File: src/rtl/mem_port_arbiter.sv
`timescale 1ns/1ps
// mem_port_arbiter
// Shares one single-ported unified memory between an instruction-fetch port
// (if_*) and a data port (dm_*). One access is in flight at a time.
//
// Handshake (both requester ports): a requester raises *_req_i with its
// address/data and holds everything stable until it sees *_ack_o high for
// one cycle; *_rdata_o is valid in that ack cycle and holds afterwards.
// The memory side sees mem_req_o held high until it answers with a one-cycle
// mem_ack_i carrying mem_rdata_i.
//
// Ports
//   clk, reset                 clock, asynchronous active-low reset
//   if_req_i/if_addr_i         fetch request and address
//   if_rdata_o/if_ack_o        fetch read data and one-cycle completion
//   dm_req_i/dm_we_i/dm_addr_i/dm_wdata_i/dm_strb_i   data request
//   dm_rdata_o/dm_ack_o        data read data and one-cycle completion
//   mem_req_o/mem_we_o/mem_addr_o/mem_wdata_o/mem_strb_o  memory request
//   mem_rdata_i/mem_ack_i      memory response
//   stall_fetch_o/stall_mem_o  requester is waiting on this arbiter
//   err_o                      pulses with the ack of an access that timed out
module mem_port_arbiter #(
   parameter int MAX_DM_RUN = 3,
   parameter int TIMEOUT    = 255
) (
   input  logic        clk,
   input  logic        reset,
   input  logic        if_req_i,
   input  logic [31:0] if_addr_i,
   output logic [31:0] if_rdata_o,
   output logic        if_ack_o,
   input  logic        dm_req_i,
   input  logic        dm_we_i,
   input  logic [31:0] dm_addr_i,
   input  logic [31:0] dm_wdata_i,
   input  logic [3:0]  dm_strb_i,
   output logic [31:0] dm_rdata_o,
   output logic        dm_ack_o,
   output logic        mem_req_o,
   output logic        mem_we_o,
   output logic [31:0] mem_addr_o,
   output logic [31:0] mem_wdata_o,
   output logic [3:0]  mem_strb_o,
   input  logic [31:0] mem_rdata_i,
   input  logic        mem_ack_i,
   output logic        stall_fetch_o,
   output logic        stall_mem_o,
   output logic        err_o
);

   localparam int RUN_W = (MAX_DM_RUN < 1) ? 1 : $clog2(MAX_DM_RUN + 1);
   localparam int WD_W  = (TIMEOUT < 2) ? 1 : $clog2(TIMEOUT + 1);
   localparam logic [RUN_W-1:0] RUN_MAX = RUN_W'(MAX_DM_RUN);
   // The watchdog expires when this BUSY cycle would bring it to TIMEOUT.
   localparam logic [WD_W-1:0]  WD_LAST = WD_W'(TIMEOUT - 1);

   typedef enum logic [1:0] {IDLE, IF_BUSY, DM_BUSY, RESP} state_t;

   state_t           state;
   state_t           state_nxt;
   logic             owner_dm;   // 1: data port owns the current access
   logic             timed_out;  // current access ended by the watchdog
   logic [RUN_W-1:0] dm_run;
   logic [WD_W-1:0]  wdog;
   logic [31:0]      addr_q;
   logic [31:0]      wdata_q;
   logic             we_q;
   logic [3:0]       strb_q;
   logic [31:0]      if_rdata_q;
   logic [31:0]      dm_rdata_q;

   logic             busy;
   logic             grant_if;
   logic             grant_dm;
   logic             wd_expire;

   assign busy = (state == IF_BUSY) || (state == DM_BUSY);

   always_comb begin
      state_nxt = state;
      grant_if  = 1'b0;
      grant_dm  = 1'b0;
      wd_expire = 1'b0;
      case (state)
         IDLE: begin
            // The data port wins ties until it has taken MAX_DM_RUN grants in a
            // row over a waiting fetch; then the fetch gets one turn.
            if (dm_req_i && !(if_req_i && (dm_run == RUN_MAX))) begin
               grant_dm  = 1'b1;
               state_nxt = DM_BUSY;
            end else if (if_req_i) begin
               grant_if  = 1'b1;
               state_nxt = IF_BUSY;
            end
         end
         IF_BUSY, DM_BUSY: begin
            if (mem_ack_i) begin
               state_nxt = RESP;
            end else if (wdog == WD_LAST) begin
               wd_expire = 1'b1;
               state_nxt = RESP;
            end
         end
         RESP:    state_nxt = IDLE;
         default: state_nxt = IDLE;
      endcase
   end

   always_ff @(posedge clk or negedge reset) begin
      if (!reset) begin
         state      <= IDLE;
         owner_dm   <= 1'b0;
         timed_out  <= 1'b0;
         dm_run     <= '0;
         wdog       <= '0;
         addr_q     <= '0;
         wdata_q    <= '0;
         we_q       <= 1'b0;
         strb_q     <= 4'h0;
         if_rdata_q <= '0;
         dm_rdata_q <= '0;
      end else begin
         state <= state_nxt;
         if (grant_dm) begin
            owner_dm  <= 1'b1;
            timed_out <= 1'b0;
            wdog      <= '0;
            addr_q    <= dm_addr_i;
            wdata_q   <= dm_wdata_i;
            we_q      <= dm_we_i;
            strb_q    <= dm_strb_i;
            if (if_req_i && (dm_run != RUN_MAX)) begin
               dm_run <= dm_run + RUN_W'(1);
            end
         end else if (grant_if) begin
            owner_dm  <= 1'b0;
            timed_out <= 1'b0;
            wdog      <= '0;
            addr_q    <= if_addr_i;
            wdata_q   <= '0;
            we_q      <= 1'b0;
            strb_q    <= 4'h0;
            dm_run    <= '0;
         end else if (busy) begin
            if (mem_ack_i) begin
               if (owner_dm) begin
                  dm_rdata_q <= mem_rdata_i;
               end else begin
                  if_rdata_q <= mem_rdata_i;
               end
            end else begin
               wdog <= wdog + WD_W'(1);
               if (wd_expire) begin
                  timed_out <= 1'b1;
               end
            end
         end
      end
   end

   assign mem_req_o     = busy;
   assign mem_we_o      = we_q;
   assign mem_addr_o    = addr_q;
   assign mem_wdata_o   = wdata_q;
   assign mem_strb_o    = strb_q;
   assign if_rdata_o    = if_rdata_q;
   assign dm_rdata_o    = dm_rdata_q;
   assign if_ack_o      = (state == RESP) && !owner_dm;
   assign dm_ack_o      = (state == RESP) && owner_dm;
   assign err_o         = (state == RESP) && timed_out;
   assign stall_fetch_o = if_req_i & ~if_ack_o;
   assign stall_mem_o   = dm_req_i & ~dm_ack_o;

endmodule

File: config.mk
export PLATFORM = ihp-sg13g2
export DESIGN_NAME = mem_port_arbiter
export DESIGN_NICKNAME = d
export VERILOG_FILES = /design/src/rtl/mem_port_arbiter.sv
export SDC_FILE = /design/constraint.sdc
export NUM_CORES = 1
export LEC_CHECK = 0
export BUFFER_PORTS_ARGS = -buffer_cell sg13g2_buf_2
export CORE_UTILIZATION = 49
export DETAILED_ROUTE_END_ITERATION = 12
export PLACE_DENSITY_LB_ADDON = 0.2
export SLEW_MARGIN = 40
export SYNTH_ARGS = -nofsm -noshare
export SYNTH_HDL_FRONTEND = slang
export SYNTH_SLANG_ARGS = --single-unit
File: constraint.sdc
create_clock -name clk -period 1.15 [get_ports clk]
set_input_delay 0 -clock clk [delete_from_list [all_inputs] [get_ports clk]]
set_output_delay 0 -clock clk [all_outputs]
set_load 0.03 [all_outputs]
==> flow_summary.ini, run 1 <==
[routing]
wl_um = 30500
wl_metal3_um = 12700
num_vias = 5468
drt_iter0_drc = 283
topRoutingLayerUsed = Metal4
ant_nets = 0
wire_per_inst_um = 30.3
wl_metal2_um = 16900
drc = 0
drt-pass1-iter-count = 4
metal4_length_um = 884
routed_via_density = 5.42

[setup_path]
worstRegToRegCells = 6
startpoint_type = flip-flop
regToRegSetupSlack_ps = 20
rr_startpoint = state[1]
crit_required_ps = 1390
rr_endpoint = if_rdata_o[10]
worstSetupEndpointType = flip-flop
critPathMaxFanout = 8
cp.arrival_ps = 1370
path_class = flip-flop to flip-flop

[worst_hold_path]
whs_path_depth = 4
hold_path_class = primary input to flip-flop
hold_path.startpoint = dm_wdata_i[2]
min_to = mem_wdata_o[2]

[synth]
ys_warn_count = 1
syn_area_per_cell_um2 = 23.6
yosys-top-cells-count = dfrbpq_1, mux2_1, o21ai_1
synth_ff_type = dfrbpq_1
post-synth-top-count-cell = dfrbpq_1
synth_area_leaders = dfrbpq_1, mux2_1, o21ai_1, nand2_1, inv_1
ys_seq_area_share_pct = 63.0
synth_top_area_share_pct = 63.0
syn_area_um2 = 11400
synth_nets = 623
yosys_register_bits = 147
synthCells = 485
synth_top_area_cell = dfrbpq_1
ys_types = 29

[sta]
tns_ps = 0
fmax_mhz = 881
hold_viol_final = 0
setup_viol = 0
finClkSkew_ps = 4.11
rsz0062_at_grt = true
drv_fanout = 1
period_share_pct = 98.6
slew_headroom_pct = 90.6
min_period_ps = 1130
worst_slew_pin_slew_ps = 236
slew_violations = 0

[global_routing]
grt_pass1_wl_um = 45900
grt_max_degree = 17
overflow = 0
antenna_found_initial = 0
grt_pass1_vias = 6028
gr-usage-all-layers_pct = 11.4

[layout]
fillers = 784
diodes = 0
drive_gt1_share_pct = 36.5
multiInputGateArea_um2 = 3600
instances_no_fill = 1009
layout.nets = 1136
register_area_um2 = 7200
final_util_pct = 78.5
areaGrowthSynthToFinish_pct = 57.9

[placement]
port_buffers = 276
dp.cells = 804
hpwl_um = 20500
place.gp.congestion = 0.605

[power_and_ir_drop]
p_per_area_nw_per_um2 = 1390
leakage_uw = 0.520
peakVddDrop_mv = 21.6
totalPowerFinal_uw = 25200

[cts]
cts-root-buf = buf_8
numCtsBuffers = 49
cts_tree = done
clock_latency_ps = 360
clockBufferDepth = 3
cts_sinks = 147
clkTransAtPathRegs_ps = 30
htreeDepth = 5

[floorplan]
num_rows = 40
io_pins = 277
fp.dieW_um = 188
fp.dieH_um = 188
design.core.area_um2 = 23000
die-area_um2 = 35300
num_tap_cells = 0
initial_utilization_pct = 49.7

[status]
violations = fanout limit
outcome = finished with violations

[flow_run]
maxCapViolCount = 0
-- layout by cell type, fill, tap and decap left out, types with 2 or more instances in the layout --
| cell type | netlist | routed |
|---|---|---|
| nor2_1 | 9 | 9 |
| xnor2_1 | 3 | 3 |
| dfrbpq_1 | 147 | 147 |
| and2_2 | 0 | 3 |
| and2_1 | 6 | 3 |
| a21oi_1 | 2 | 2 |
| o21ai_1 | 46 | 46 |
| mux2_1 | 128 | 128 |
| buf_1 | 8 | 41 |
| dlygate4sd3_1 | 0 | 137 |
| buf_4 | 1 | 6 |
| mux2_2 | 3 | 3 |
| buf_2 | 9 | 299 |
| or2_1 | 3 | 3 |
| buf_16 | 3 | 16 |
| nand3_1 | 9 | 9 |
| or4_1 | 2 | 2 |
| buf_8 | 5 | 38 |
| or3_1 | 2 | 2 |
| inv_1 | 42 | 55 |
| nand4_1 | 2 | 2 |
| nor2b_1 | 2 | 2 |
| nand2_1 | 45 | 45 |
-- cell type report --
| cell class | count | area share, % |
|---|---|---|
| inverters | 43 | 1.31 |
| clock inverters | 13 | 0.392 |
| flip-flops and latches | 147 | 39.9 |
| repair buffers | 488 | 30.2 |
| clock buffers | 49 | 8.33 |
| multi-input cells | 269 | 19.9 |
-- state kept, by name, indices dropped and copies added (netlist names), 2 cells and up --
signal and flops:
mem_strb_o 4, state 2, mem_wdata_o 32, dm_rdata_o 32, mem_addr_o 32, wdog 8
if_rdata_o 32, dm_run 2
-- kinds of logic after synthesis --
group,synth area share [%]
and+or+nand+nor,6.19
buffers and inverters,5.63
DFF,63.0
muxes,20.8
xor gates and xnor gates,0.508
AOI/OAI and AO/OA,3.90
-- per-layer routing --
layer   track usage (%)  vias to the layer above
Metal1                -                     2803
Metal2             29.4                     2546
Metal3             16.9                      119
Metal4            0.603                        0
Metal5                0                        -
-- worst max-delay path, stage by stage, from the launching register on --
cell      delay (ps)
dfrbpq_1         220
xnor2_1          140
buf_1            100
nor3_2           100
buf_8            110
buf_2            150
mux2_1           200
-- timing repair --
| action | in CTS | in global routing |
|---|---|---|
| hold endpoints to repair | 143 | 0 |
| setup buffers | 0 | 6 |
| hold buffers | 137 | 0 |
| gates resized for setup | 1 | 10 |
| pin swaps | 0 | 4 |
| endpoints found under the setup margin | 1 | 82 |
-- stage by stage --
step	hold slack, ps	setup WS [ps]	instance area [µm²]
2_1_floorplan	97.0	80.6	11400
3_3_place_gp	174	48.3	14200
3_5_place_dp	178	6.10	14200
4_1_cts	170	0.675	18000
5_1_grt	170	-41.4	18100
6_report	192	15.5	18100
-- power by group --
part	switching (µW)	total [µW]	internal (µW)
Sequential	947	11300	10400
Clock	1780	5930	4150
Combinational	4420	7940	3510
-- worst max path at each step --
stage	startpoint	to	slack (ps)
4_1_cts	state[1]	dm_rdata_o[15]	0.7
3_3_place_gp	state[0]	mem_addr_o[20]	50
5_1_grt	state[1]	if_rdata_o[13]	-40
6_report	state[1]	if_rdata_o[10]	20
3_5_place_dp	state[0]	mem_addr_o[19]	6
2_1_floorplan	state[0]	dm_rdata_o[10]	80
Power figures use the tool's default switching activity.
==> run 2: changes to the inputs <==
- GPL_TIMING_DRIVEN: default -> 0
==> run 2 against run 1 <==
Effect of this change:
- the flow still finishes with violations (fanout limit)
- sequential share of layout area decreased by 1.4 points
- non-clock buffer count increased by 21
- clock-buffer cell count unchanged
- sequential cell count unchanged
- cell count increased by 2.1%
- routed wire length increased by 9.4%
- clock power increased by 2%
- clock skew increased by 7.2 ps
- die area unchanged
- worst hold slack got worse by 96 ps
- critical path depth increased by 1
- global-route usage increased by 0.96 points
- critical path type unchanged
==> flow_summary.ini, run 2 (same netlist as run 1, synthesis figures left out) <==
[setup_path]
worstRegToRegCells = 7
startpoint = state[1]
crit_required_ps = 1400
cp_num_buf_inv = 4
path_class = flip-flop to flip-flop
crit_family = buffers and inverters
rr_endpoint = dm_rdata_o[13]
critPathMaxFanout = 4
cpPeakStageDelay_ps = 200
cp_slowest_cell = dfrbpq_2
startpoint_type = flip-flop
worstSetupEndpointType = flip-flop
rr_startpoint = state[1]
cp_cell_sequence = xnor2_1, inv_2, nand3_1, buf_8, buf_16, buf_1, mux2_1
cp.arrival_ps = 1370
endpoint = dm_rdata_o[13]
worstSetupPathDepth = 7
regToRegSetupSlack_ps = 30

[floorplan]
die-area_um2 = 35300
initial_utilization_pct = 49.7
fp.dieH_um = 188
design.core.area_um2 = 23000
num_tap_cells = 0
fp.dieW_um = 188
io_pins = 277
num_rows = 40

[layout]
final_util_pct = 81.5
layout_common_cells = buf_2, dfrbpq_1, dlygate4sd3_1
drive_gt1_share_pct = 37.0
fillers = 718
register_area_um2 = 7210
multiInputGateArea_um2 = 3600
diodes = 0
layout_commonest_cell = buf_2
areaGrowthSynthToFinish_pct = 64.0
layout.nets = 1157

[global_routing]
gr-usage-all-layers_pct = 12.3
overflow = 0
grt_max_degree = 17
grt_pass1_vias = 6152
grt_pass1_wl_um = 48900
antenna_found_initial = 0

[routing]
num_vias = 5843
ant_nets = 0
drt-pass1-iter-count = 4
drt_iter0_drc = 355
routed_via_density = 5.67
drc = 0
wire_per_inst_um = 32.5
wl_um = 33400

[sta]
hold_viol_final = 0
drv_fanout = 1
rsz0062_at_grt = true
finClkSkew_ps = 11.3
tns_ps = 0
fmax_mhz = 896
setup_slack_ps = 33.5
setup_viol = 0
min_period_ps = 1120
worst_slew_pin_slew_ps = 259
period_share_pct = 97.1
slew_headroom_pct = 89.7
slew_violations = 0

[cts]
htreeDepth = 5
cts-root-buf = buf_8
clkTransAtPathRegs_ps = 30
clockBufferDepth = 3
cts_tree = done
numCtsBuffers = 49
cts_sinks = 147
clock_latency_ps = 380

[power_and_ir_drop]
peakVddDrop_mv = 12.5
leakage_uw = 0.499
p_per_area_nw_per_um2 = 1400
p_seq_share_pct = 43.2
clock_power_share_pct = 23.1
totalPowerFinal_uw = 26200
netSwitchingPower_uw = 7530
power_frac_comb_pct = 33.8
swShare_pct = 28.7
p_int_uw = 18700

[worst_hold_path]
hold_path_class = primary input to flip-flop

[placement]
port_buffers = 276
hpwl_um = 21600
post-place-ws_ps = -421
place.gp.congestion = 0.595

[flow_run]
maxCapViolCount = 0

[status]
violations = fanout limit
outcome = finished with violations
==> run 2: cell count changes in the layout (fill, tap and decap cells not counted), sizes merged <==
cell	before	now
buf	400	420
dlygate4sd3	137	138
==> run 2: timing repair <==
item,in CTS,in global routing
endpoints found under the hold margin,140,0
pin swaps,6,10
hold buffers,139,0
endpoints found under the setup margin,122,110
gates resized for setup,36,39
setup buffers,9,14
==> run 2: final cells by class <==
type,count,share of cell area (%)
clock buffer,49,8.02
clock inverter,13,0.377
buffer,25,2.59
sequential,147,38.4
timing repair buffer,484,30.1
multi-input combinational,269,19.2
inverter,43,1.26
==> run 2: worst register-to-register path: cells and delay by family (launching register included) <==
| kind | cells | stage delay [ps] |
|---|---|---|
| multiplexers | 1 | 150 |
| flip-flops | 1 | 200 |
| XOR/XNOR | 1 | 140 |
| AND/OR/NAND/NOR | 1 | 150 |
| buffers and inverters | 4 | 360 |
==> run 2: power by group through the flow <==
stage / registers, µW / logic [µW] / clock network, µW
after detailed placement: 11200 / 7820 / 0
after global routing: 11500 / 9310 / 6320
final: 11300 / 8840 / 6040
after global placement: 11200 / 7570 / 0
after floorplan: 13200 / 2810 / 0
after CTS: 11200 / 8340 / 6010
==> run 2: per-stage QoR <==
stage / instances / cell area [µm²] / hold WS [ps]
after floorplan: 485 / 11400 / 97.0
after global placement: 761 / 13900 / 176
after detailed placement: 808 / 14300 / 178
after CTS: 1018 / 18400 / 79.8
after global routing: 1030 / 18800 / 85.3
final: 1030 / 18800 / 95.5
==> run 2: how the worst min path moves through the flow <==
stage,startpoint,end,depth (start not counted)
finish,mem_ack_i,dm_rdata_o[3],5
global route,mem_ack_i,dm_rdata_o[3],5
CTS,mem_ack_i,wdog[7],6
detailed placement,dm_wdata_i[0],mem_wdata_o[0],3
global placement,dm_strb_i[1],mem_strb_o[1],3
floorplan,reset,dm_rdata_o[0],0
==> run 2: layer usage <==
metal	global-route usage, %	wire length, µm	vias to the layer above
Metal3	17.2	13200	183
Metal2	32.8	18700	2816
Metal5	0	12	-
Metal1	-	-	2840
Metal4	1.18	1480	4
==> run 3: changes to the inputs <==
- CELL_PAD_IN_SITES_DETAIL_PLACEMENT: default -> 0
- CELL_PAD_IN_SITES_GLOBAL_PLACEMENT: default -> 1
- CORE_MARGIN: default -> 24
- CORE_UTILIZATION: 49 -> 40
- SKIP_CTS_REPAIR_TIMING: default -> 1
==> run 3 against run 2 <==
Effect of this change:
- the run ends with fanout limit, setup timing unresolved
- worst hold slack better by 71 ps
- first-iteration DRC count down 23%
- clock-buffer cell count stayed put
- sequential power about the same
- combinational power shrank 0.5%
- non-clock buffer count shrank 6
- global-route usage shrank 4.2 points
- critical path type unchanged
==> flow_summary.ini, run 3 (same netlist as run 1, synthesis figures left out) <==
[global_routing]
grt_max_degree = 17
gr-usage-all-layers_pct = 8.08
antenna_found_initial = 0
grt_pass1_wl_um = 42000
overflow = 0
grt_pass1_vias = 5324

[cts]
clock_latency_ps = 380
cts-root-buf = buf_8
clockBufferDepth = 3
cts_sinks = 147
cts_tree = done
clkTransAtPathRegs_ps = 30
numCtsBuffers = 49
htreeDepth = 5

[sta]
setup_viol = 2
slew_violations = 0
hold_viol_final = 0
finClkSkew_ps = 16.2
fmax_mhz = 863
drv_fanout = 1
period_share_pct = 101
min_period_ps = 1160
setup_slack_ps = -8.13
whs_ps = 166
worst_slew_pin_slew_ps = 249
slew_headroom_pct = 90.1

[routing]
wl_um = 34000
metal4_length_um = 804
wire_per_inst_um = 33.2
drc = 0
num_vias = 5665
wl_metal2_um = 18600
ant_nets = 0
routed_via_density = 5.53
topRoutingLayerUsed = Metal4
drt-pass1-iter-count = 4
wl_metal3_um = 14600
drt_iter0_drc = 272

[floorplan]
fp.dieH_um = 217
design.core.area_um2 = 28100
num_rows = 44
die-area_um2 = 47100
num_tap_cells = 0
initial_utilization_pct = 40.7
fp.dieW_um = 217
io_pins = 277

[status]
violations = fanout limit, setup timing
outcome = finished with violations

[placement]
dp.cells = 808
hpwl_um = 24100
placed_area_um2 = 14300
port_buffers = 276
post-place-ws_ps = -430
place.gp.congestion = 0.617

[worst_hold_path]
hold_path_class = primary input to async pin

[layout]
multiInputGateArea_um2 = 3600
layout_commonest_cell = buf_2
diodes = 0
layout_common_cells = buf_2, dfrbpq_1, dlygate4sd3_1
register_area_um2 = 7210
postLayoutCellArea_um2 = 18600
layout.nets = 1151
fillers = 1220
final_util_pct = 66.3
drive_gt1_share_pct = 36.9
areaGrowthSynthToFinish_pct = 62.7
instances_no_fill = 1024

[setup_path]
crit_top_cell = buf_8
critPathMaxFanout = 8
rr_endpoint = if_rdata_o[15]
regToRegSetupSlack_ps = -8
crit_family = buffers and inverters
cp.arrival_ps = 1410
worstRegToRegCells = 7
worstSetupEndpointType = flip-flop
path_class = flip-flop to flip-flop
cp_num_buf_inv = 4
crit_required_ps = 1400
rr_startpoint = state[1]
cp_slowest_cell = dfrbpq_2
cp_cell_sequence = xnor2_1, buf_2, nor3_2, buf_8, buf_8, buf_8, mux2_1
startpoint_type = flip-flop
cpPeakStageDelay_ps = 200

[power_and_ir_drop]
peakVddDrop_mv = 19.2
p_per_area_nw_per_um2 = 1400
leakage_uw = 0.802

[flow_run]
maxCapViolCount = 0
run 3: cell types whose count changed in the layout (fill, tap and decap cells not counted), sizes merged:
| cell | previous run | this run |
|---|---|---|
| dlygate4sd3 | 138 | 137 |
| buf | 420 | 415 |
run 3: how the worst max path moves through the flow:
stage                         from             end  slack [ps]  cells after the start
after floorplan           state[0]  dm_rdata_o[10]          80                      6
after global placement       reset  dm_rdata_o[20]        -850                      1
after detailed placement  state[0]  mem_addr_o[27]        -430                      8
after CTS                 state[0]  mem_addr_o[27]        -440                      8
after global routing      state[1]   stall_fetch_o         -30                      5
final                     state[1]  if_rdata_o[15]          -8                      7
run 3: area by class of cell:
class	count	share of cell area [%]
Inverter	43	1.27
Timing Repair Buffer	478	29.6
Multi-Input combinational cell	269	19.3
Clock inverter	13	0.380
Buffer	25	2.58
Sequential cell	147	38.7
Clock buffer	49	8.08
run 3: report_power, final:
group	switching (µW)	total, µW	internal (µW)
clock	1820	5970	4150
sequential	887	11300	10400
combinational	4730	8800	4070
run 3: worst reg2reg max path: stages (launching register included):
cell,delay (ps)
dfrbpq_2,200
xnor2_1,140
buf_2,120
nor3_2,130
buf_8,120
buf_8,80
buf_8,80
mux2_1,180
run 3: per-layer routing:
| layer | track usage (%) | vias up |
|---|---|---|
| Metal2 | 19.6 | 2716 |
| Metal5 | 0 | - |
| Metal4 | 0 | 0 |
| Metal3 | 13.4 | 122 |
| Metal1 | - | 2827 |
run 3: per-stage QoR:
step | total power [µW] | TNS, ps
final | 26000 | -8.88
after detailed placement | 19200 | -24570
after global placement | 19000 | -120480
after global routing | 27100 | -193
after floorplan | 16000 | 0
after CTS | 25200 | -25280
